This run uses the IHP SG13G2 PDK with a modified .lib file. The gates' delay, capacitance and power values were changed, so the results differ from those of the original IHP SG13G2. The other PDK files (.lef, .gds, wire RC) are unchanged.

**src/rtl/wys_1780_key_scan_if.sv**
```systemverilog
// Keypad and display-side signals of the key scanner.
// master = scanner, slave = keypad/display side.
interface wys_1780_key_scan_if;
    logic [3:0] row;
    logic [3:0] col;
    logic [3:0] key_code;
    logic       key_valid;
    logic       pressed;
    logic [3:0] data2;
    logic [3:0] data1;
    logic [3:0] data0;

    modport master (
        input  row,
        output col, key_code, key_valid, pressed, data2, data1, data0
    );

    modport slave (
        output row,
        input  col, key_code, key_valid, pressed, data2, data1, data0
    );
endinterface

```
**src/rtl/wys_1780_key_scan.sv**
```systemverilog
// 4x4 active-low keypad scanner with one-key debounce and three-digit decimal entry.
//
// state      | meaning
// S_SCAN     | rotating column strobe, waiting for a low row
// S_DEBOUNCE | column frozen, counting ticks the candidate row stays low
// S_HOLD     | key accepted, counting consecutive released ticks
module wys_1780_key_scan #(
    parameter int SCAN_DIV = 50000,
    parameter int DEB_CNT  = 20
) (
    input logic                 clk_in,
    input logic                 rst,
    wys_1780_key_scan_if.master kp
);
    localparam int DW = (SCAN_DIV > 1) ? $clog2(SCAN_DIV) : 1;
    localparam int CW = (DEB_CNT > 1) ? $clog2(DEB_CNT) : 1;
    localparam logic [DW-1:0] DIV_LAST = DW'(SCAN_DIV - 1);
    localparam logic [CW-1:0] CNT_LAST = CW'(DEB_CNT - 1);

    typedef enum logic [1:0] {
        S_SCAN,
        S_DEBOUNCE,
        S_HOLD
    } state_t;

    logic [3:0]    row_m_q;
    logic [3:0]    row_s_q;
    logic [DW-1:0] div_q;
    logic [DW-1:0] div_d;
    logic          tick;
    logic          hit;
    logic [1:0]    row_idx;
    logic [1:0]    col_idx;

    state_t        state_q;
    logic [3:0]    col_q;
    logic [3:0]    cand_q;
    logic [CW-1:0] cnt_q;
    logic [3:0]    key_code_q;
    logic          key_valid_q;
    logic          pressed_q;
    logic [3:0]    data2_q;
    logic [3:0]    data1_q;
    logic [3:0]    data0_q;

    always_comb begin
        tick  = (div_q == DIV_LAST);
        div_d = tick ? '0 : div_q + 1'b1;
        hit   = (row_s_q != 4'hF);

        // Lowest low row wins when several rows are pulled down together.
        row_idx = 2'd0;
        if (!row_s_q[0])      row_idx = 2'd0;
        else if (!row_s_q[1]) row_idx = 2'd1;
        else if (!row_s_q[2]) row_idx = 2'd2;
        else if (!row_s_q[3]) row_idx = 2'd3;

        col_idx = 2'd0;
        case (col_q)
            4'b1101: col_idx = 2'd1;
            4'b1011: col_idx = 2'd2;
            4'b0111: col_idx = 2'd3;
            default: col_idx = 2'd0;
        endcase
    end

    always_ff @(posedge clk_in or negedge rst) begin
        if (!rst) begin
            row_m_q <= 4'hF;
            row_s_q <= 4'hF;
            div_q   <= '0;
        end else begin
            row_m_q <= kp.row;
            row_s_q <= row_m_q;
            div_q   <= div_d;
        end
    end

    always_ff @(posedge clk_in or negedge rst) begin
        if (!rst) begin
            state_q     <= S_SCAN;
            col_q       <= 4'b1110;
            cand_q      <= 4'd0;
            cnt_q       <= '0;
            key_code_q  <= 4'd0;
            key_valid_q <= 1'b0;
            pressed_q   <= 1'b0;
            data2_q     <= 4'd0;
            data1_q     <= 4'd0;
            data0_q     <= 4'd0;
        end else begin
            key_valid_q <= 1'b0;
            if (tick) begin
                case (state_q)
                    S_SCAN: begin
                        if (hit) begin
                            cand_q  <= {row_idx, col_idx};
                            cnt_q   <= '0;
                            state_q <= S_DEBOUNCE;
                        end else begin
                            col_q <= {col_q[2:0], col_q[3]};
                        end
                    end
                    S_DEBOUNCE: begin
                        if (hit && (row_idx == cand_q[3:2])) begin
                            if (cnt_q == CNT_LAST) begin
                                key_code_q  <= cand_q;
                                key_valid_q <= 1'b1;
                                pressed_q   <= 1'b1;
                                cnt_q       <= '0;
                                state_q     <= S_HOLD;
                                if (cand_q < 4'd10) begin
                                    data2_q <= data1_q;
                                    data1_q <= data0_q;
                                    data0_q <= cand_q;
                                end else if (cand_q == 4'd12) begin
                                    data2_q <= 4'd0;
                                    data1_q <= 4'd0;
                                    data0_q <= 4'd0;
                                end
                            end else begin
                                cnt_q <= cnt_q + 1'b1;
                            end
                        end else begin
                            state_q <= S_SCAN;
                        end
                    end
                    S_HOLD: begin
                        // Any low row on the frozen column restarts the release count.
                        if (hit) begin
                            cnt_q <= '0;
                        end else if (cnt_q == CNT_LAST) begin
                            pressed_q <= 1'b0;
                            state_q   <= S_SCAN;
                        end else begin
                            cnt_q <= cnt_q + 1'b1;
                        end
                    end
                    default: state_q <= S_SCAN;
                endcase
            end
        end
    end

    assign kp.col       = col_q;
    assign kp.key_code  = key_code_q;
    assign kp.key_valid = key_valid_q;
    assign kp.pressed   = pressed_q;
    assign kp.data2     = data2_q;
    assign kp.data1     = data1_q;
    assign kp.data0     = data0_q;
endmodule

```
**src/flat_wrapper.sv**
```systemverilog
// flat-port wrapper written by rule: the top's interface ports become plain ports
module wys_1780_key_scan_flat 
#(
    parameter int SCAN_DIV = 50000,
    parameter int DEB_CNT  = 20
)
  (clk_in, rst, kp_row, kp_col, kp_key_code, kp_key_valid, kp_pressed, kp_data2, kp_data1, kp_data0);
  wys_1780_key_scan_if kp_i ();
  input logic clk_in;
  input logic rst;
  input wire logic [$bits(kp_i.row)-1:0] kp_row;
  output wire logic [$bits(kp_i.col)-1:0] kp_col;
  output wire logic [$bits(kp_i.key_code)-1:0] kp_key_code;
  output wire logic [$bits(kp_i.key_valid)-1:0] kp_key_valid;
  output wire logic [$bits(kp_i.pressed)-1:0] kp_pressed;
  output wire logic [$bits(kp_i.data2)-1:0] kp_data2;
  output wire logic [$bits(kp_i.data1)-1:0] kp_data1;
  output wire logic [$bits(kp_i.data0)-1:0] kp_data0;
  assign kp_i.row = kp_row;
  assign kp_col = kp_i.col;
  assign kp_key_code = kp_i.key_code;
  assign kp_key_valid = kp_i.key_valid;
  assign kp_pressed = kp_i.pressed;
  assign kp_data2 = kp_i.data2;
  assign kp_data1 = kp_i.data1;
  assign kp_data0 = kp_i.data0;
  wys_1780_key_scan #(.SCAN_DIV(SCAN_DIV), .DEB_CNT(DEB_CNT)) u_core (.clk_in(clk_in), .rst(rst), .kp(kp_i));
endmodule
```
**config.mk**
```make
export PLATFORM = ihp-sg13g2
export DESIGN_NAME = wys_1780_key_scan_flat
export DESIGN_NICKNAME = d
export VERILOG_FILES = /design/src/rtl/wys_1780_key_scan_if.sv /design/src/rtl/wys_1780_key_scan.sv /design/src/flat_wrapper.sv
export SDC_FILE = /design/constraint.sdc
export NUM_CORES = 1
export LEC_CHECK = 0
export ABC_CLOCK_PERIOD_IN_PS = 1100
export BUFFER_PORTS_ARGS = -buffer_cell sg13g2_buf_2
export CELL_PAD_IN_SITES_DETAIL_PLACEMENT = 2
export CELL_PAD_IN_SITES_GLOBAL_PLACEMENT = 2
export CORE_UTILIZATION = 40
export DETAILED_ROUTE_END_ITERATION = 7
export LIB_FILES = /design/modified/sg13g2_stdcell_typ_1p20V_25C.lib
export PLACE_DENSITY_LB_ADDON = 0.1
export SLEW_MARGIN = 20
export SYNTH_ARGS = -nofsm -noshare
export SYNTH_HDL_FRONTEND = slang
export SYNTH_SLANG_ARGS = --single-unit
```
**constraint.sdc**
```tcl
create_clock -name clk_in -period 1.1 [get_ports clk_in]
set_input_delay 0.165 -clock clk_in [delete_from_list [all_inputs] [get_ports clk_in]]
set_output_delay 0.165 -clock clk_in [all_outputs]
set_load 0.01 [all_outputs]
```
**ihp-sg13g2_excerpts/config.mk**
```make
# Some lines of ihp-sg13g2/config.mk
# A value set with ?= is a default, which the design's own settings replace.
export DONT_USE_CELLS += \
sg13g2_lgcp_1 \
sg13g2_sighold \
sg13g2_slgcp_1 \
sg13g2_dfrbp_2
export MIN_ROUTING_LAYER    ?= Metal2
export MAX_ROUTING_LAYER    ?= Metal5
```
**ihp-sg13g2_excerpts/tech.lef**
```lef
# Some lines of ihp-sg13g2/lef/sg13g2_tech.lef
LAYER Metal2
  TYPE ROUTING ;
  DIRECTION VERTICAL ;
  PITCH 0.48 ;
  WIDTH 0.20 ;
END Metal2
LAYER Metal3
  TYPE ROUTING ;
  DIRECTION HORIZONTAL ;
  PITCH 0.42 ;
  WIDTH 0.20 ;
END Metal3
LAYER Metal4
  TYPE ROUTING ;
  DIRECTION VERTICAL ;
  PITCH 0.48 ;
  WIDTH 0.20 ;
END Metal4
LAYER Metal5
  TYPE ROUTING ;
  DIRECTION HORIZONTAL ;
  PITCH 0.42 ;
  WIDTH 0.20 ;
END Metal5
# Some lines of ihp-sg13g2/lef/sg13g2_stdcell.lef
SITE CoreSite
  CLASS CORE ;
  SIZE 0.48 BY 3.78 ;
END CoreSite
```
**ihp-sg13g2_excerpts/setRC.tcl**
```tcl
# Some lines of ihp-sg13g2/setRC.tcl
# Resistance in kohm and capacitance in pF, per um of wire. Final timing uses extracted values instead.
set_layer_rc -layer Metal2 -resistance 2.53519E-03 -capacitance 1.69121E-04
set_layer_rc -layer Metal3 -resistance 1.54329E-03 -capacitance 1.82832E-04
set_layer_rc -layer Metal4 -resistance 6.31424E-04 -capacitance 1.66454E-04
set_layer_rc -layer Metal5 -resistance 6.84051E-04 -capacitance 8.57431E-05
set_wire_rc -signal -resistance 2.07259E-03 -capacitance 1.73072E-04
set_wire_rc -clock -resistance 2.48603E-03 -capacitance 1.44812E-04
```
**ihp-sg13g2_excerpts/modified/cells.lib**
```liberty
/* modified .lib: these are not the original PDK's values */
/* An excerpt, not the whole library; the values are the modified ones that the flow read. It holds,
   for a selection of cell families, the type with the most instances after synthesis of the first
   run. Some cells of the worst setup path after layout of the first run are included. Delay tables
   are given for some arcs of that path, cut to the rows and columns near its slews and loads. Where
   several tables fit an arc's edges, the slowest sets its delay; tables that set no delay on this
   path are left out. Further tables are examples, with their first few index points only.
   Everything else is left out. */
/* /design/modified/sg13g2_stdcell_typ_1p20V_25C.lib (modified) */
library (sg13g2_stdcell_typ_1p20V_25C) {
  delay_model : table_lookup;
  capacitive_load_unit (1,pf);
  leakage_power_unit : "1pW";
  time_unit : "1ns";
  voltage_unit : "1V";
  nom_voltage : 1.2;
  power_lut_template (POWER_7x7ds1) {
    variable_1 : input_transition_time;
    variable_2 : total_output_net_capacitance;
  }
  lu_table_template (TIMING_DELAY_7x7ds1) {
    variable_1 : input_net_transition;
    variable_2 : total_output_net_capacitance;
  }
  power_lut_template (passive_POWER_7x1ds1) {
    variable_1 : input_transition_time;
  }
  cell (sg13g2_a21oi_1) {
    area : 9.072;
    cell_leakage_power : 138.517;
    pin (Y) {
      direction : "output";
      function : "!((A1*A2)+B1)";
      timing () {
        related_pin : "A1";
        timing_sense : negative_unate;
        timing_type : combinational;
        cell_rise (TIMING_DELAY_7x7ds1) {
          index_1 ("0.0186, 0.0966, 0.174");
          index_2 ("0.001, 0.0234, 0.039");
          values ( \
            "0.0379973, 0.144749, 0.217676", \
            "0.0588447, 0.171041, 0.244311", \
            "0.0702566, 0.193146, 0.267349" \
          );
        }
      }
    }
    pin (A1) {
      direction : "input";
      capacitance : 0.002381;
    }
    pin (A2) {
      direction : "input";
      capacitance : 0.0024091;
    }
    pin (B1) {
      direction : "input";
      capacitance : 0.00227385;
    }
  }
  cell (sg13g2_and2_1) {
    area : 9.072;
    cell_leakage_power : 143.114;
    pin (X) {
      direction : "output";
      function : "(A*B)";
      timing () {
        related_pin : "A";
        timing_sense : positive_unate;
        timing_type : combinational;
        cell_rise (TIMING_DELAY_7x7ds1) {
          index_1 ("0.0186, 0.0966");
          index_2 ("0.001, 0.0234, 0.039");
          values ( \
            "0.0351377, 0.0715935, 0.0947561", \
            "0.0521982, 0.0891699, 0.112292" \
          );
        }
      }
    }
    pin (A) {
      direction : "input";
      capacitance : 0.0019832;
    }
    pin (B) {
      direction : "input";
      capacitance : 0.00197817;
    }
  }
  cell (sg13g2_buf_1) {
    area : 7.2576;
    pin (X) {
      direction : "output";
      function : "A";
      timing () {
        related_pin : "A";
        timing_sense : positive_unate;
        timing_type : combinational;
        cell_fall (TIMING_DELAY_7x7ds1) {
          index_1 ("0.0186, 0.0966, 0.174, 0.3294");
          index_2 ("0.0234, 0.039");
          values ( \
            "0.101418, 0.134208", \
            "0.133608, 0.16646", \
            "0.153656, 0.186611", \
            "0.182914, 0.215779" \
          );
        }
      }
    }
    pin (A) {
      direction : "input";
      capacitance : 0.00176544;
    }
  }
  cell (sg13g2_buf_2) {
    area : 9.072;
    cell_leakage_power : 112.558;
    pin (X) {
      direction : "output";
      function : "A";
    }
    pin (A) {
      direction : "input";
      capacitance : 0.00204302;
    }
  }
  cell (sg13g2_dfrbpq_1) {
    area : 48.9888;
    cell_leakage_power : 653.46;
    pin (Q) {
      direction : "output";
      function : "IQ";
      timing () {
        related_pin : "CLK";
        timing_sense : non_unate;
        timing_type : rising_edge;
        cell_rise (TIMING_DELAY_7x7ds1) {
          index_1 ("0.0186, 0.0966");
          index_2 ("0.001, 0.0234, 0.039");
          values ( \
            "0.109418, 0.155089, 0.18541", \
            "0.135718, 0.181791, 0.212194" \
          );
        }
      }
    }
    pin (CLK) {
      direction : "input";
      capacitance : 0.00232653;
      internal_power () {
        rise_power (passive_POWER_7x1ds1) {
          index_1 ("0.0186, 0.0966");
          values ( \
            "0.0174539, 0.0168436" \
          );
        }
      }
    }
    pin (D) {
      direction : "input";
      capacitance : 0.00119248;
    }
    pin (RESET_B) {
      direction : "input";
      capacitance : 0.00427279;
    }
    ff (IQ,IQN) {
      clear : "RESET_B'";
      clocked_on : "CLK";
      next_state : "D";
    }
  }
  cell (sg13g2_inv_1) {
    area : 5.4432;
    cell_leakage_power : 58.593;
    pin (Y) {
      direction : "output";
      function : "!(A)";
      timing () {
        related_pin : "A";
        timing_sense : negative_unate;
        timing_type : combinational;
        cell_rise (TIMING_DELAY_7x7ds1) {
          index_1 ("0.0186, 0.0966");
          index_2 ("0.001, 0.0234, 0.039");
          values ( \
            "0.0119275, 0.0492402, 0.0743195", \
            "0.0231034, 0.0738798, 0.0999584" \
          );
        }
      }
    }
    pin (A) {
      direction : "input";
      capacitance : 0.00217926;
    }
  }
  cell (sg13g2_mux2_1) {
    area : 18.144;
    cell_leakage_power : 206.925;
    pin (X) {
      direction : "output";
      function : "(!S*A0)+(S*A1)";
      timing () {
        related_pin : "A0";
        timing_sense : positive_unate;
        timing_type : combinational;
        cell_rise (TIMING_DELAY_7x7ds1) {
          index_1 ("0.0186, 0.0966");
          index_2 ("0.001, 0.0234");
          values ( \
            "0.0451022, 0.0854183", \
            "0.0653764, 0.105882" \
          );
        }
      }
    }
    pin (A0) {
      direction : "input";
      capacitance : 0.00241908;
    }
    pin (A1) {
      direction : "input";
      capacitance : 0.00250961;
    }
    pin (S) {
      direction : "input";
      capacitance : 0.00439377;
    }
  }
  cell (sg13g2_nand2_1) {
    area : 7.2576;
    cell_leakage_power : 99.1196;
    pin (Y) {
      direction : "output";
      function : "!(A*B)";
      internal_power () {
        related_pin : "B";
        rise_power (POWER_7x7ds1) {
          index_1 ("0.0186, 0.0966");
          index_2 ("0.001, 0.0234, 0.039");
          values ( \
            "0.00174552, 0.00187754, 0.00185545", \
            "0.00160901, 0.00175573, 0.00176038" \
          );
        }
      }
    }
    pin (A) {
      direction : "input";
      capacitance : 0.0024819;
    }
    pin (B) {
      direction : "input";
      capacitance : 0.00256118;
    }
  }
  cell (sg13g2_nand4_1) {
    area : 10.8864;
    pin (Y) {
      direction : "output";
      function : "!(A*B*C*D)";
      timing () {
        related_pin : "B";
        timing_sense : negative_unate;
        timing_type : combinational;
        cell_fall (TIMING_DELAY_7x7ds1) {
          index_1 ("0.0186, 0.0966");
          index_2 ("0.001, 0.0234");
          values ( \
            "0.0363238, 0.127091", \
            "0.0495233, 0.143425" \
          );
        }
      }
      timing () {
        related_pin : "D";
        timing_sense : negative_unate;
        timing_type : combinational;
        cell_fall (TIMING_DELAY_7x7ds1) {
          index_1 ("0.0966, 0.174, 0.3294");
          index_2 ("0.0234, 0.039, 0.0648");
          values ( \
            "0.147892, 0.210576, 0.314056", \
            "0.159852, 0.222811, 0.326275", \
            "0.180548, 0.245089, 0.349315" \
          );
        }
      }
    }
    pin (A) {
      direction : "input";
      capacitance : 0.00246909;
    }
    pin (B) {
      direction : "input";
      capacitance : 0.00258889;
    }
    pin (C) {
      direction : "input";
      capacitance : 0.002605;
    }
    pin (D) {
      direction : "input";
      capacitance : 0.00257943;
    }
  }
  cell (sg13g2_nor2_1) {
    area : 7.2576;
    cell_leakage_power : 56.388;
    pin (Y) {
      direction : "output";
      function : "!(A+B)";
    }
    pin (A) {
      direction : "input";
      capacitance : 0.00249336;
    }
    pin (B) {
      direction : "input";
      capacitance : 0.00239363;
    }
  }
  cell (sg13g2_nor4_2) {
    area : 21.7728;
    pin (Y) {
      direction : "output";
      function : "!(A+B+C+D)";
      timing () {
        related_pin : "A";
        timing_sense : negative_unate;
        timing_type : combinational;
        cell_rise (TIMING_DELAY_7x7ds1) {
          index_1 ("0.0966, 0.174");
          index_2 ("0.001, 0.0468");
          values ( \
            "0.116161, 0.350302", \
            "0.130317, 0.366906" \
          );
        }
      }
    }
    pin (A) {
      direction : "input";
      capacitance : 0.00472228;
    }
    pin (B) {
      direction : "input";
      capacitance : 0.00468807;
    }
    pin (C) {
      direction : "input";
      capacitance : 0.00465109;
    }
    pin (D) {
      direction : "input";
      capacitance : 0.00453786;
    }
  }
  cell (sg13g2_o21ai_1) {
    area : 9.072;
    cell_leakage_power : 110.177;
    pin (Y) {
      direction : "output";
      function : "!((A1+A2)*B1)";
      timing () {
        related_pin : "B1";
        timing_sense : negative_unate;
        timing_type : combinational;
        when : "(!A1 * A2)";
        cell_fall (TIMING_DELAY_7x7ds1) {
          index_1 ("0.0186, 0.0966, 0.174");
          index_2 ("0.001, 0.0234");
          values ( \
            "0.0256473, 0.105354", \
            "0.0431077, 0.13852", \
            "0.0523795, 0.166873" \
          );
        }
      }
      internal_power () {
        related_pin : "B1";
        rise_power (POWER_7x7ds1) {
          index_1 ("0.0186, 0.0966, 0.174");
          index_2 ("0.001, 0.0234");
          values ( \
            "0.00234755, 0.00305944", \
            "0.00213496, 0.00273227", \
            "0.00234049, 0.00253175" \
          );
        }
      }
    }
    pin (A1) {
      direction : "input";
      capacitance : 0.00286582;
    }
    pin (A2) {
      direction : "input";
      capacitance : 0.00283951;
    }
    pin (B1) {
      direction : "input";
      capacitance : 0.00272819;
    }
  }
  cell (sg13g2_or4_1) {
    area : 14.5152;
    cell_leakage_power : 121.627;
    pin (X) {
      direction : "output";
      function : "(A+B+C+D)";
      timing () {
        related_pin : "A";
        timing_sense : positive_unate;
        timing_type : combinational;
        cell_rise (TIMING_DELAY_7x7ds1) {
          index_1 ("0.0186, 0.0966, 0.174");
          index_2 ("0.001, 0.0234");
          values ( \
            "0.033775, 0.0685955", \
            "0.055315, 0.090059", \
            "0.0701995, 0.105561" \
          );
        }
      }
    }
    pin (A) {
      direction : "input";
      capacitance : 0.00209616;
    }
    pin (B) {
      direction : "input";
      capacitance : 0.00202269;
    }
    pin (C) {
      direction : "input";
      capacitance : 0.00199616;
    }
    pin (D) {
      direction : "input";
      capacitance : 0.00192965;
    }
  }
  cell (sg13g2_xnor2_1) {
    area : 14.5152;
    cell_leakage_power : 255.145;
    pin (Y) {
      direction : "output";
      function : "!(A^B)";
      timing () {
        related_pin : "A";
        timing_sense : non_unate;
        timing_type : combinational;
        cell_rise (TIMING_DELAY_7x7ds1) {
          index_1 ("0.0186, 0.0966, 0.174");
          index_2 ("0.001, 0.0234");
          values ( \
            "0.027742, 0.0950716", \
            "0.0417883, 0.111477", \
            "0.0505141, 0.125647" \
          );
        }
      }
    }
    pin (A) {
      direction : "input";
      capacitance : 0.00517205;
    }
    pin (B) {
      direction : "input";
      capacitance : 0.00468125;
    }
  }
}
```
# results with the modified .lib
# Use of the excerpt's cells after synthesis of the first run
# synth_cells_by_type
cell	count	total_area_um2
dfrbpq_1	57	2792.4
nand2_1	31	225.0
o21ai_1	28	254.0
inv_1	28	152.4
nor2_1	19	137.9
xnor2_1	13	188.7
or4_1	7	101.6
nand4_1	7	76.2
mux2_1	5	90.7
a21oi_1	5	45.4
and2_1	4	36.3
buf_2	4	36.3
nor4_2	3	65.3
buf_1	2	14.5
other types (19)	53	613.2
total	266	4829.8

# Cell delays on the worst setup path of the routed design of the first run
# Loads are pin plus wire capacitance. Wire resistance can move a delay away from a plain table lookup.
# layout_path_start
path_kind	flip-flop to flip-flop
launch_clock_arrival_ns	0.2753
# layout_path_arcs
cell	pins	edges	wire_delay_in_ns	in_slew_ns	load_pF	cell_delay_ns
dfrbpq_1	CLK->Q	rise->rise	0.0000	0.0261	0.0233	0.1573
nand4_1	B->Y	rise->fall	0.0002	0.0704	0.0233	0.1373
nor4_2	A->Y	fall->rise	0.0004	0.1421	0.0142	0.1924
nand4_1	D->Y	rise->fall	0.0002	0.1498	0.0262	0.1671
buf_1	A->X	fall->fall	0.0003	0.1602	0.0297	0.1631
nand2_1	B->Y	fall->rise	0.0004	0.0929	0.0057	0.0346
o21ai_1	B1->Y	rise->fall	0.0001	0.0251	0.0048	0.0407
# layout_path_end
arrival_time_ns	1.1695
t_required_ns	1.2966
path_slack_ns	0.1271

# results with the modified .lib
==> metrics.md, run 1 <==
| Metric | Value |
|---|---|
| Status | `complete, but fails checks` |
| Failing checks | `max-fanout violations` |
| H-tree levels | `4` |
| Crit. Startpoint | `u_core.div_q[0]` |
| Slowest stage delay, CP | `0.19 ns` |
| Max Buffers Root-to-Sink | `2` |
| Pre-CTS WS | `0.135 ns` |
| Metal4 WL | `47 um` |
| CP delay by family, top | `simple AND/OR/NAND/NOR gates` |
| Inserted Diodes | `0` |
| Leak pwr | `490 nW` |
| Gr ovfl total | `0` |
| Crit-path slowest cell | `nor4_2` |
| Seq cells post-synth | `57` |
| Worst path buffer plus inverter count | `1` |
| Leading cell type in the layout, fill and taps excluded | `dfrbpq_1` |
| Syn_nets | `272` |
| YS warnings | `1` |
| Share of layout cells above drive strength 1 | `15.7%` |
| DP Wirelength | `6330 um` |
| Avg Vias per Cell | `6.11` |
| Final setup violation count | `0` |
| Port Buf Inserts | `27` |
| CTS clock-pin slew for the worst setup and hold paths | `0.03 ns` |
| Skew-Pair Late Insertion Delay | `0.28 ns` |
| Final worst-path cycle share | `88.4%` |
| CP endpoint kind | `register` |
| Vias in the first global route | `2,302` |
| Worst path required time | `1.30 ns` |
| Gpl congestion | `0.468` |
| Initial Util | `41.7%` |
| I/O Pins | `28` |
| Post-synthesis sequential area ratio | `57.8%` |
| Worst-margin pin slew | `0.205 ns` |
| Leading cell types in the layout, fill and taps excluded | `dfrbpq_1 (57), inv_1 (35), nand2_1 (31)` |
| Largest net degree at the start of global routing | `17` |
| Min Tclk post-route | `0.973 ns` |
| Critical path's most frequent cell | `nand4_1` |
| First-pass GRT wire length | `14,300 um` |
| Worst setup path category | `reg2reg` |
| Wire per inst | `25.8 um` |
| Final ANT Viol Nets | `0` |
| All-Layer GR Usage | `6.13%` |
| Clk_skew | `0.00576 ns` |
| Max Clock Freq | `1030 MHz` |
| Start point of the worst min-delay path | `u_core.row_m_q[0]` |
| Largest regs | `u_core.div_q: 16 flops, u_core.cnt_q: 5 flops` |
| Power Density | `1170 nW/um^2` |
| CTS tree | `built` |
| Max-fanout violation count | `1` |
| Syn_area_per_cell | `18.2 sq um` |
| Worst-path fanout max | `7` |
| Detailed-router iteration count before antenna repair | `4` |
| Worst path cell trace | `nand4_1, nor4_2, nand4_1, buf_1, nand2_1, o21ai_1` |
| Site Rows | `28` |
| Worst VDD drop | `18.4 mV` |
| Tapcells | `0` |
| Clk root buf | `buf_4` |
| Distinct cells, synth | `33` |
| Initial DRC count | `76` |
| Sum Neg Setup Slack | `0 ns` |
| Final nets | `332` |
| Die Height | `145 um` |
| Hold WC Path Type | `reg2reg` |
| Slew margin rel. | `91.8%` |
| Final Slew Violations | `0` |
| Worst EP arrival | `1.17 ns` |
| Vias | `2,023` |
| Die ar. | `21,000 sq um` |
| Core area | `11,600 sq um` |
| Launching point of the worst reg2reg path | `u_core.div_q[0]` |
| Initial antenna violation count | `0` |
| Final hold violations | `0` |
| Final worst setup slack | `0.127 ns` |
| Post-CTS Resized | `0` |
| Drt total wl | `8530 um` |
| Biggest register | `u_core.div_q` |
| RSZ-0062 raised after global routing | `false` |
| CTS buffer count | `17` |
| Worst setup SP type | `register` |
| Metal2 wire length | `4600 um` |
| Layout area overhead | `15.9%` |
| Post-Syn Area | `4830 sq um` |
| Die width | `145 um` |
| Sink Count | `57` |
| Number of max-cap violations | `0` |
| Synth Instances | `266` |
| Routed wl Metal3 | `3880 um` |
| Drt drc | `0` |
| Max reg flops | `16` |
[routing by layer]
layer | up-vias | share of wire [%] | GRT usage, %
Metal2 | 943 | 54 | 15.3
Metal3 | 7 | 46 | 9.90
Metal1 | 1073 | - | -
Metal5 | - | 0 | 0
Metal4 | 0 | 0.55 | 0
[synthesized netlist by cell type]
library cell  number  area share [%]
a21o_1             4             1.1
or2_1              3            0.56
buf_8              1            0.49
xnor2_1           13             3.9
nand2b_1           3            0.56
nand3b_1           1            0.26
nor4_2             3             1.4
nand2_1           31             4.7
nor3_2             2            0.68
nand4_1            7             1.6
xor2_1             4             1.2
inv_1             28             3.2
or3_1              3            0.79
nor3_1             2            0.38
buf_2              4            0.75
buf_4              3            0.90
nand3_1           10             1.9
dfrbpq_1          57              58
nor2b_1            4            0.75
o21ai_1           28             5.3
and3_1             1            0.26
a22oi_1            3            0.67
nor2_1            19             2.9
and4_1             2            0.60
nor2_2             1            0.23
a21oi_1            5            0.94
nor4_1             3            0.68
and2_1             4            0.75
mux2_1             5             1.9
a221oi_1           2            0.60
buf_1              2            0.30
or4_1              7             2.1
inv_2              1            0.15
[kinds of logic after synthesis]
| family | count (synthesis) | synth area share [%] |
|---|---|---|
| xor+xnor | 17 | 5.11 |
| buf+inv | 39 | 5.75 |
| compound gates | 42 | 8.53 |
| flops | 57 | 57.8 |
| mux | 5 | 1.88 |
| simple gates | 106 | 20.9 |
[worst paths after layout]
check,slack [ns],endpoint,cells after the start
setup / recovery,0.13,u_core.kp.data2[3],6
hold / removal,0.13,u_core.row_s_q[0],0
setup reg to reg,0.13,u_core.kp.data2[3],6
hold reg to reg,0.13,u_core.row_s_q[0],0
max in group asynchronous,0.62,u_core.kp.data1[3],3
min in group asynchronous,0.21,u_core.cnt_q[0],2
[through the flow]
step | total power [mW] | hold slack (ns) | util (%) | area [sq um] | instances
4_1_cts | 6.61 | 0.133 | 48.3 | 5600 | 331
2_1_floorplan | 4.47 | 0.127 | - | 4830 | 266
3_5_place_dp | 4.52 | 0.128 | 44.1 | 5100 | 303
3_3_place_gp | 4.52 | 0.128 | 44.1 | 5100 | 303
6_report | 6.56 | 0.132 | 48.3 | 5600 | 331
5_1_grt | 6.72 | 0.134 | 48.3 | 5600 | 331
[final cells by class]
type	instances	area (sq um)
Multi-Input combinational cell	170	1760
Sequential cell	57	2790
Inverter	29	160
Clock buffer	17	392
Timing Repair Buffer	51	457
Fill cell	719	5980
Clock inverter	7	38.1
[where the power goes]
group          switching (mW)  internal [mW]
logic                  0.0373         0.0324
registers             0.00514           4.42
clock network           0.525           1.54
[worst register-to-register path, stage by stage (launching register included)]
cell      delay (ns)
dfrbpq_1        0.16
nand4_1         0.14
nor4_2          0.19
nand4_1         0.17
buf_1           0.16
nand2_1         0.04
o21ai_1         0.04
[timing repair]
action / CTS / global route
endpoints found under the hold margin: 4 / 0
hold buffers: 4 / 0
setup buffers: 0 / 0
No activity file was read; power rests on OpenSTA's default activity.
==> inputs of run 2 (changes only) <==
- SETUP_SLACK_MARGIN: unset -> 0.4
# results with the modified .lib
==> metrics.md, run 2 (same netlist as run 1, synthesis figures left out) <==
| Metric | Value |
|---|---|
| Slowest stage delay, CP | `0.19 ns (about the same)` |
| CP delay by family, top | `simple AND/OR/NAND/NOR gates` |
| Worst-margin pin slew | `0.180 ns (-0.0256 ns)` |
| Switching power total | `659 uW (+16%)` |
| CTS buffer count | `17 (unchanged)` |
| Share of layout cells above drive strength 1 | `29.8% (+14 points)` |
| Crit-path slowest cell | `nor4_2` |
| Leak pwr | `426 nW (-13%)` |
| Final nets | `394 (+19%)` |
| Worst EP arrival | `1.11 ns (-0.06 ns)` |
| I/O Pins | `28 (unchanged)` |
| Worst setup path category | `reg2reg` |
| Port Buf Inserts | `27 (unchanged)` |
| Failing checks | `max-fanout violations` |
| Avg Vias per Cell | `5.83 (-4.6%)` |
| Worst path cell trace | `inv_2, or4_1, nor4_2, buf_1, buf_1, a21oi_1, o21ai_1` |
| Core area | `11,600 sq um (unchanged)` |
| Number of max-cap violations | `0 (unchanged)` |
| Hold WC Path Type | `in2async` |
| Max reg flops | `16 (unchanged)` |
| Final hold violations | `0 (unchanged)` |
| Clk pwr share | `33.4% (+1.9 points)` |
| Clk root buf | `buf_4` |
| CP endpoint kind | `register` |
| Worst-path fanout max | `5 (-2)` |
| Vias in the first global route | `2,447 (+6.3%)` |
| DP Wirelength | `6160 um (-2.7%)` |
| Placed Instance Area | `5150 sq um (+0.96%)` |
| First-pass GRT wire length | `15,500 um (+8.3%)` |
| Drt total wl | `10,700 um (+26%)` |
| Detailed-router iteration count before antenna repair | `4 (unchanged)` |
| Fillers | `684 (-4.9%)` |
| Slew margin rel. | `92.8% (+1.0 points)` |
| Largest regs | `u_core.div_q: 16 flops, u_core.cnt_q: 5 flops` |
| Die ar. | `21,000 sq um (unchanged)` |
| Worst path buffer plus inverter count | `3 (+2)` |
| Initial antenna violation count | `0 (unchanged)` |
| Critical path's most frequent cell | `buf_1` |
| CTS clock-pin slew for the worst setup and hold paths | `0.03 ns (about the same)` |
| Reg2Reg Setup Slack | `0.18 ns (+0.06 ns)` |
| Final setup violation count | `0 (unchanged)` |
| Tapcells | `0 (unchanged)` |
| Initial DRC count | `101 (+33%)` |
| Largest net degree at the start of global routing | `17 (unchanged)` |
| Comb pwr share | `1.2% (about the same)` |
| Initial Util | `41.7% (unchanged)` |
| Site Rows | `28 (unchanged)` |
| Leading cell types in the layout, fill and taps excluded | `buf_1 (69), buf_8 (32), inv_1 (31)` |
| H-tree levels | `4 (unchanged)` |
| Worst setup SP type | `register` |
| Die width | `145 um (unchanged)` |
| Wire per inst | `26.8 um (+4.1%)` |
| Min Tclk post-route | `0.918 ns (-0.0550 ns)` |
| Final Slew Violations | `0 (unchanged)` |
| All-Layer GR Usage | `6.58% (+0.45 points)` |
| Drt drc | `0 (unchanged)` |
| Leading cell type in the layout, fill and taps excluded | `buf_1` |
| Power Density | `1040 nW/um^2 (-11%)` |
| Max Buffers Root-to-Sink | `2 (unchanged)` |
| Status | `complete, but fails checks` |
| Clk_skew | `0.00685 ns (+0.00108 ns)` |
| Vias | `2,333 (+15%)` |
| Inserted Diodes | `0 (unchanged)` |
| Worst path required time | `1.29 ns (about the same)` |
| Sink Count | `57 (unchanged)` |
| Gpl congestion | `0.471 (+0.64%)` |
| Final worst-path cycle share | `83.4% (-5.0 points)` |
| Sequential power share | `65.5% (-1.9 points)` |
| Skew-Pair Late Insertion Delay | `0.29 ns (about the same)` |
| Biggest register | `u_core.div_q` |
| Max-fanout violation count | `1 (unchanged)` |
| Max Clock Freq | `1090 MHz (+6.0%)` |
| Switching part of the total power | `9.73% (+1.1 points)` |
| Layout area overhead | `35.1%` |
| Die Height | `145 um (unchanged)` |
| CTS tree | `built` |
| RSZ-0062 raised after global routing | `true` |
| Final instance area | `6530 sq um (+17%)` |
| Gr ovfl total | `0 (unchanged)` |
| Pint | `6.11 mW (+2.0%)` |
| Worst VDD drop | `13.4 mV (-27%)` |
| Final ANT Viol Nets | `0 (unchanged)` |
| Sum Neg Setup Slack | `0 ns (unchanged)` |
[run 2: cell types whose count changed in the layout (fill, tap and decap cells not counted), sizes merged]
cell  previous run  this run
buf             64       133
[run 2: area by class of cell]
class	instances	area, sq um	area share, %
multi-input cells	170	1840	28.2
inverters	29	174	2.67
clock inverters	7	38.1	0.584
flip-flops and latches	57	2840	43.6
repair buffers	113	1180	18.2
clock buffers	24	443	6.78
[run 2: path summary, 6_finish.rpt]
path                       cells past startpoint              start                  to
max reg2reg                                    7    u_core.div_q[6]   u_core.kp.pressed
max in group asynchronous                      3                rst    u_core.cand_q[3]
max                                            7    u_core.div_q[6]   u_core.kp.pressed
min                                            1                rst  u_core.kp.data1[3]
min in group clk_in                            0  u_core.row_m_q[0]   u_core.row_s_q[0]
min reg2reg                                    0  u_core.row_m_q[0]   u_core.row_s_q[0]
[run 2: power groups by stage]
stage	Clock [mW]	Combinational (mW)	Sequential, mW
2_1_floorplan	0	0.0169	4.46
3_3_place_gp	0	0.0584	4.46
3_5_place_dp	0	0.0606	4.46
4_1_cts	2.28	0.0764	4.43
5_1_grt	2.40	0.0862	4.43
6_report	2.26	0.0787	4.43
[run 2: timing repair]
action,CTS,global route
gates resized for setup,32,49
pin swaps,22,16
setup buffers,35,25
gates cloned,0,0
hold buffers,4,0
endpoints found under the hold margin,4,0
endpoints found under the setup margin,42,57
[run 2: per-layer routing]
| layer | share of wire [%] | wire, um | global-route usage [%] | up-vias |
|---|---|---|---|---|
| Metal5 | 0.16 | 17 | 0 | - |
| Metal3 | 41 | 4430 | 10.3 | 17 |
| Metal2 | 57 | 6170 | 16.9 | 1115 |
| Metal4 | 1.0 | 108 | 0 | 3 |
| Metal1 | - | - | - | 1198 |
[run 2: metrics by stage]
stage | setup WS, ns | utilization [%] | power [mW] | cells | hold WS (ns)
2_1_floorplan | 0.322 | - | 4.48 | 266 | 0.127
3_5_place_dp | 0.128 | 44.5 | 4.52 | 305 | 0.129
6_report | 0.182 | 56.3 | 6.77 | 400 | 0.0717
3_3_place_gp | 0.144 | 44.5 | 4.52 | 305 | 0.128
5_1_grt | 0.110 | 56.3 | 6.92 | 400 | 0.0586
4_1_cts | 0.290 | 52.2 | 6.79 | 375 | 0.0793
==> inputs of run 3 (changes only) <==
- ABC_CLOCK_PERIOD_IN_PS: 1100 -> 900
- clock period: 1.1 -> 0.9 ns (I/O delays scaled with it)
# results with the modified .lib
==> metrics.md, run 3 (same netlist as run 1, synthesis figures left out) <==
| Metric | Value |
|---|---|
| Gr ovfl total | `0 (unchanged)` |
| Number of max-cap violations | `0 (unchanged)` |
| Clk root buf | `buf_4` |
| Initial Util | `41.7% (unchanged)` |
| CP delay by family, top | `simple AND/OR/NAND/NOR gates` |
| Final Slew Violations | `0 (unchanged)` |
| Fin cells | `419 (+4.8%)` |
| Final nets | `412 (+4.6%)` |
| Clk_skew | `0.00679 ns (-0.0000579 ns)` |
| Max-fanout violation count | `1 (unchanged)` |
| Final setup violation count | `0 (unchanged)` |
| Leak pwr | `406 nW (-4.7%)` |
| Worst path cell trace | `or2_1, or4_1, nor3_2, buf_2, nand3_1, buf_8, o21ai_1` |
| Sink Count | `57 (unchanged)` |
| Max Clock Freq | `1130 MHz (+3.7%)` |
| Worst EP arrival | `1.07 ns (-0.04 ns)` |
| Worst setup path category | `reg2reg` |
| Placed Instance Area | `5170 sq um (+0.39%)` |
| Total power | `8.31 mW (+23%)` |
| All-Layer GR Usage | `7.52% (+0.93 points)` |
| Worst VDD drop | `17.2 mV (+29%)` |
| Min Tclk post-route | `0.885 ns (-0.0327 ns)` |
| Reg2Reg Setup Slack | `0.01 ns (-0.17 ns)` |
| Drt total wl | `13,900 um (+30%)` |
| Largest net degree at the start of global routing | `17 (unchanged)` |
| Final hold violations | `0 (unchanged)` |
| Worst path buffer plus inverter count | `2 (-1)` |
| Slowest stage delay, CP | `0.14 ns (-0.05 ns)` |
| I/O Pins | `28 (unchanged)` |
| Gpl congestion | `0.477 (+1.4%)` |
| Wire per inst | `33.3 um (+24%)` |
| Worst path required time | `1.09 ns (-0.20 ns)` |
| Status | `complete, but fails checks` |
| DP Wirelength | `6490 um (+5.4%)` |
| Detailed-router iteration count before antenna repair | `5 (+1)` |
| Leading cell types in the layout, fill and taps excluded | `buf_1 (86), buf_8 (44), dfrbpq_2 (37)` |
| Drt drc | `0 (unchanged)` |
| Sum Neg Setup Slack | `0 ns (unchanged)` |
| CTS clock-pin slew for the worst setup and hold paths | `0.03 ns (about the same)` |
| Die ar. | `21,000 sq um (unchanged)` |
| Largest regs | `u_core.div_q: 16 flops, u_core.cnt_q: 5 flops` |
| Die width | `145 um (unchanged)` |
| Leading cell type in the layout, fill and taps excluded | `buf_1` |
| Worst-path fanout max | `8 (+3)` |
| Final instance area | `6900 sq um (+5.7%)` |
| Worst-margin pin slew | `0.221 ns (+0.0413 ns)` |
| Slew margin rel. | `91.2% (-1.6 points)` |
| RSZ-0062 raised after global routing | `true` |
| Metal4 WL | `241 um (+120%)` |
| Max Buffers Root-to-Sink | `2 (unchanged)` |
| Avg Vias per Cell | `6.16 (+5.7%)` |
| Dpl cells | `307 (+0.66%)` |
| Initial antenna violation count | `0 (unchanged)` |
| Power Density | `1200 nW/um^2 (+16%)` |
| Routed wl Metal3 | `5000 um (+13%)` |
| Metal2 wire length | `8690 um (+41%)` |
| Site Rows | `28 (unchanged)` |
| Final worst setup slack | `0.0148 ns (-0.167 ns)` |
| Tapcells | `0 (unchanged)` |
| Final worst-path cycle share | `98.4% (+15 points)` |
| Max reg flops | `16 (unchanged)` |
| CP endpoint kind | `register` |
| Port Buf Inserts | `27 (unchanged)` |
| Inserted Diodes | `0 (unchanged)` |
| Core area | `11,600 sq um (unchanged)` |
| Crit-path slowest cell | `dfrbpq_2` |
| Share of layout cells above drive strength 1 | `33.4% (+3.7 points)` |
| Final ANT Viol Nets | `0 (unchanged)` |
| Failing checks | `max-fanout violations` |
| Hold WC Path Type | `in2async` |
| Layout area overhead | `42.9%` |
| Worst setup SP type | `register` |
| CTS tree | `built` |
| Initial DRC count | `155 (+53%)` |
| Vias in the first global route | `2,568 (+4.9%)` |
| H-tree levels | `4 (unchanged)` |
| Skew-Pair Late Insertion Delay | `0.29 ns (about the same)` |
| CTS buffer count | `17 (unchanged)` |
| Biggest register | `u_core.div_q` |
| Pre-CTS WS | `0.0103 ns (-0.118 ns)` |
| Die Height | `145 um (unchanged)` |
| Vias | `2,583 (+11%)` |
| First-pass GRT wire length | `17,700 um (+14%)` |
## run 3: cell types whose count changed in the layout (fill, tap and decap cells not counted), moves of 3 or more
cell,previous run,this run
nand2_1,29,26
buf_2,29,19
nor2_2,5,10
buf_1,69,86
dfrbpq_2,28,37
buf_8,32,44
dfrbpq_1,29,20
nand2_2,2,5
nor2_1,15,10
## run 3: area by class of cell
| type | count | area [sq um] |
|---|---|---|
| clock buffers | 25 | 450 |
| inverters | 29 | 178 |
| fillers | 645 | 4680 |
| multi-input cells | 170 | 1880 |
| flip-flops and latches | 57 | 2860 |
| clock inverters | 7 | 38.1 |
| repair buffers | 131 | 1490 |
## run 3: metrics by stage
stage / utilization [%] / hold WS [ns]
after global placement: 44.7 / 0.127
after detailed placement: 44.7 / 0.128
after floorplan: - / 0.127
after CTS: 56.0 / 0.0316
after global routing: 59.6 / 0.0135
final: 59.6 / 0.0397
## run 3: worst paths after layout
kind,startpoint,endpoint,cells after the start
max,u_core.div_q[4],u_core.kp.col[2],7
min,rst,u_core.kp.col[3],1
max reg2reg,u_core.div_q[4],u_core.kp.col[2],7
min reg2reg,u_core.row_m_q[3],u_core.row_s_q[3],0
max in group asynchronous,rst,u_core.cnt_q[1],3
min in group clk_in,u_core.row_m_q[3],u_core.row_s_q[3],0
## run 3: timing repair
| item | in CTS | in global routing |
|---|---|---|
| setup buffers | 49 | 27 |
| endpoints found under the hold margin | 4 | 0 |
| endpoints found under the setup margin | 65 | 67 |
| hold buffers | 4 | 0 |
| pin swaps | 26 | 30 |
| gates resized for setup | 69 | 43 |
## run 3: worst reg2reg max path, stage by stage, from the launching register on
cell and delay, ns:
dfrbpq_2 0.14, or2_1 0.05, or4_1 0.14, nor3_2 0.11, buf_2 0.10, nand3_1 0.06
buf_8 0.09, o21ai_1 0.10
## run 3: power by group
group          switching [mW]  internal, mW  total (mW)
Clock                   0.740          2.03        2.77
Combinational          0.0579        0.0549       0.113
Sequential            0.00780          5.42        5.42
## run 3: per-layer routing
layer	part of all wire [%]	global-route usage, %	up-vias
Metal1	-	-	1238
Metal2	62	21.2	1292
Metal3	36	10.3	51
Metal4	1.7	0	2
Metal5	0.050	0	-
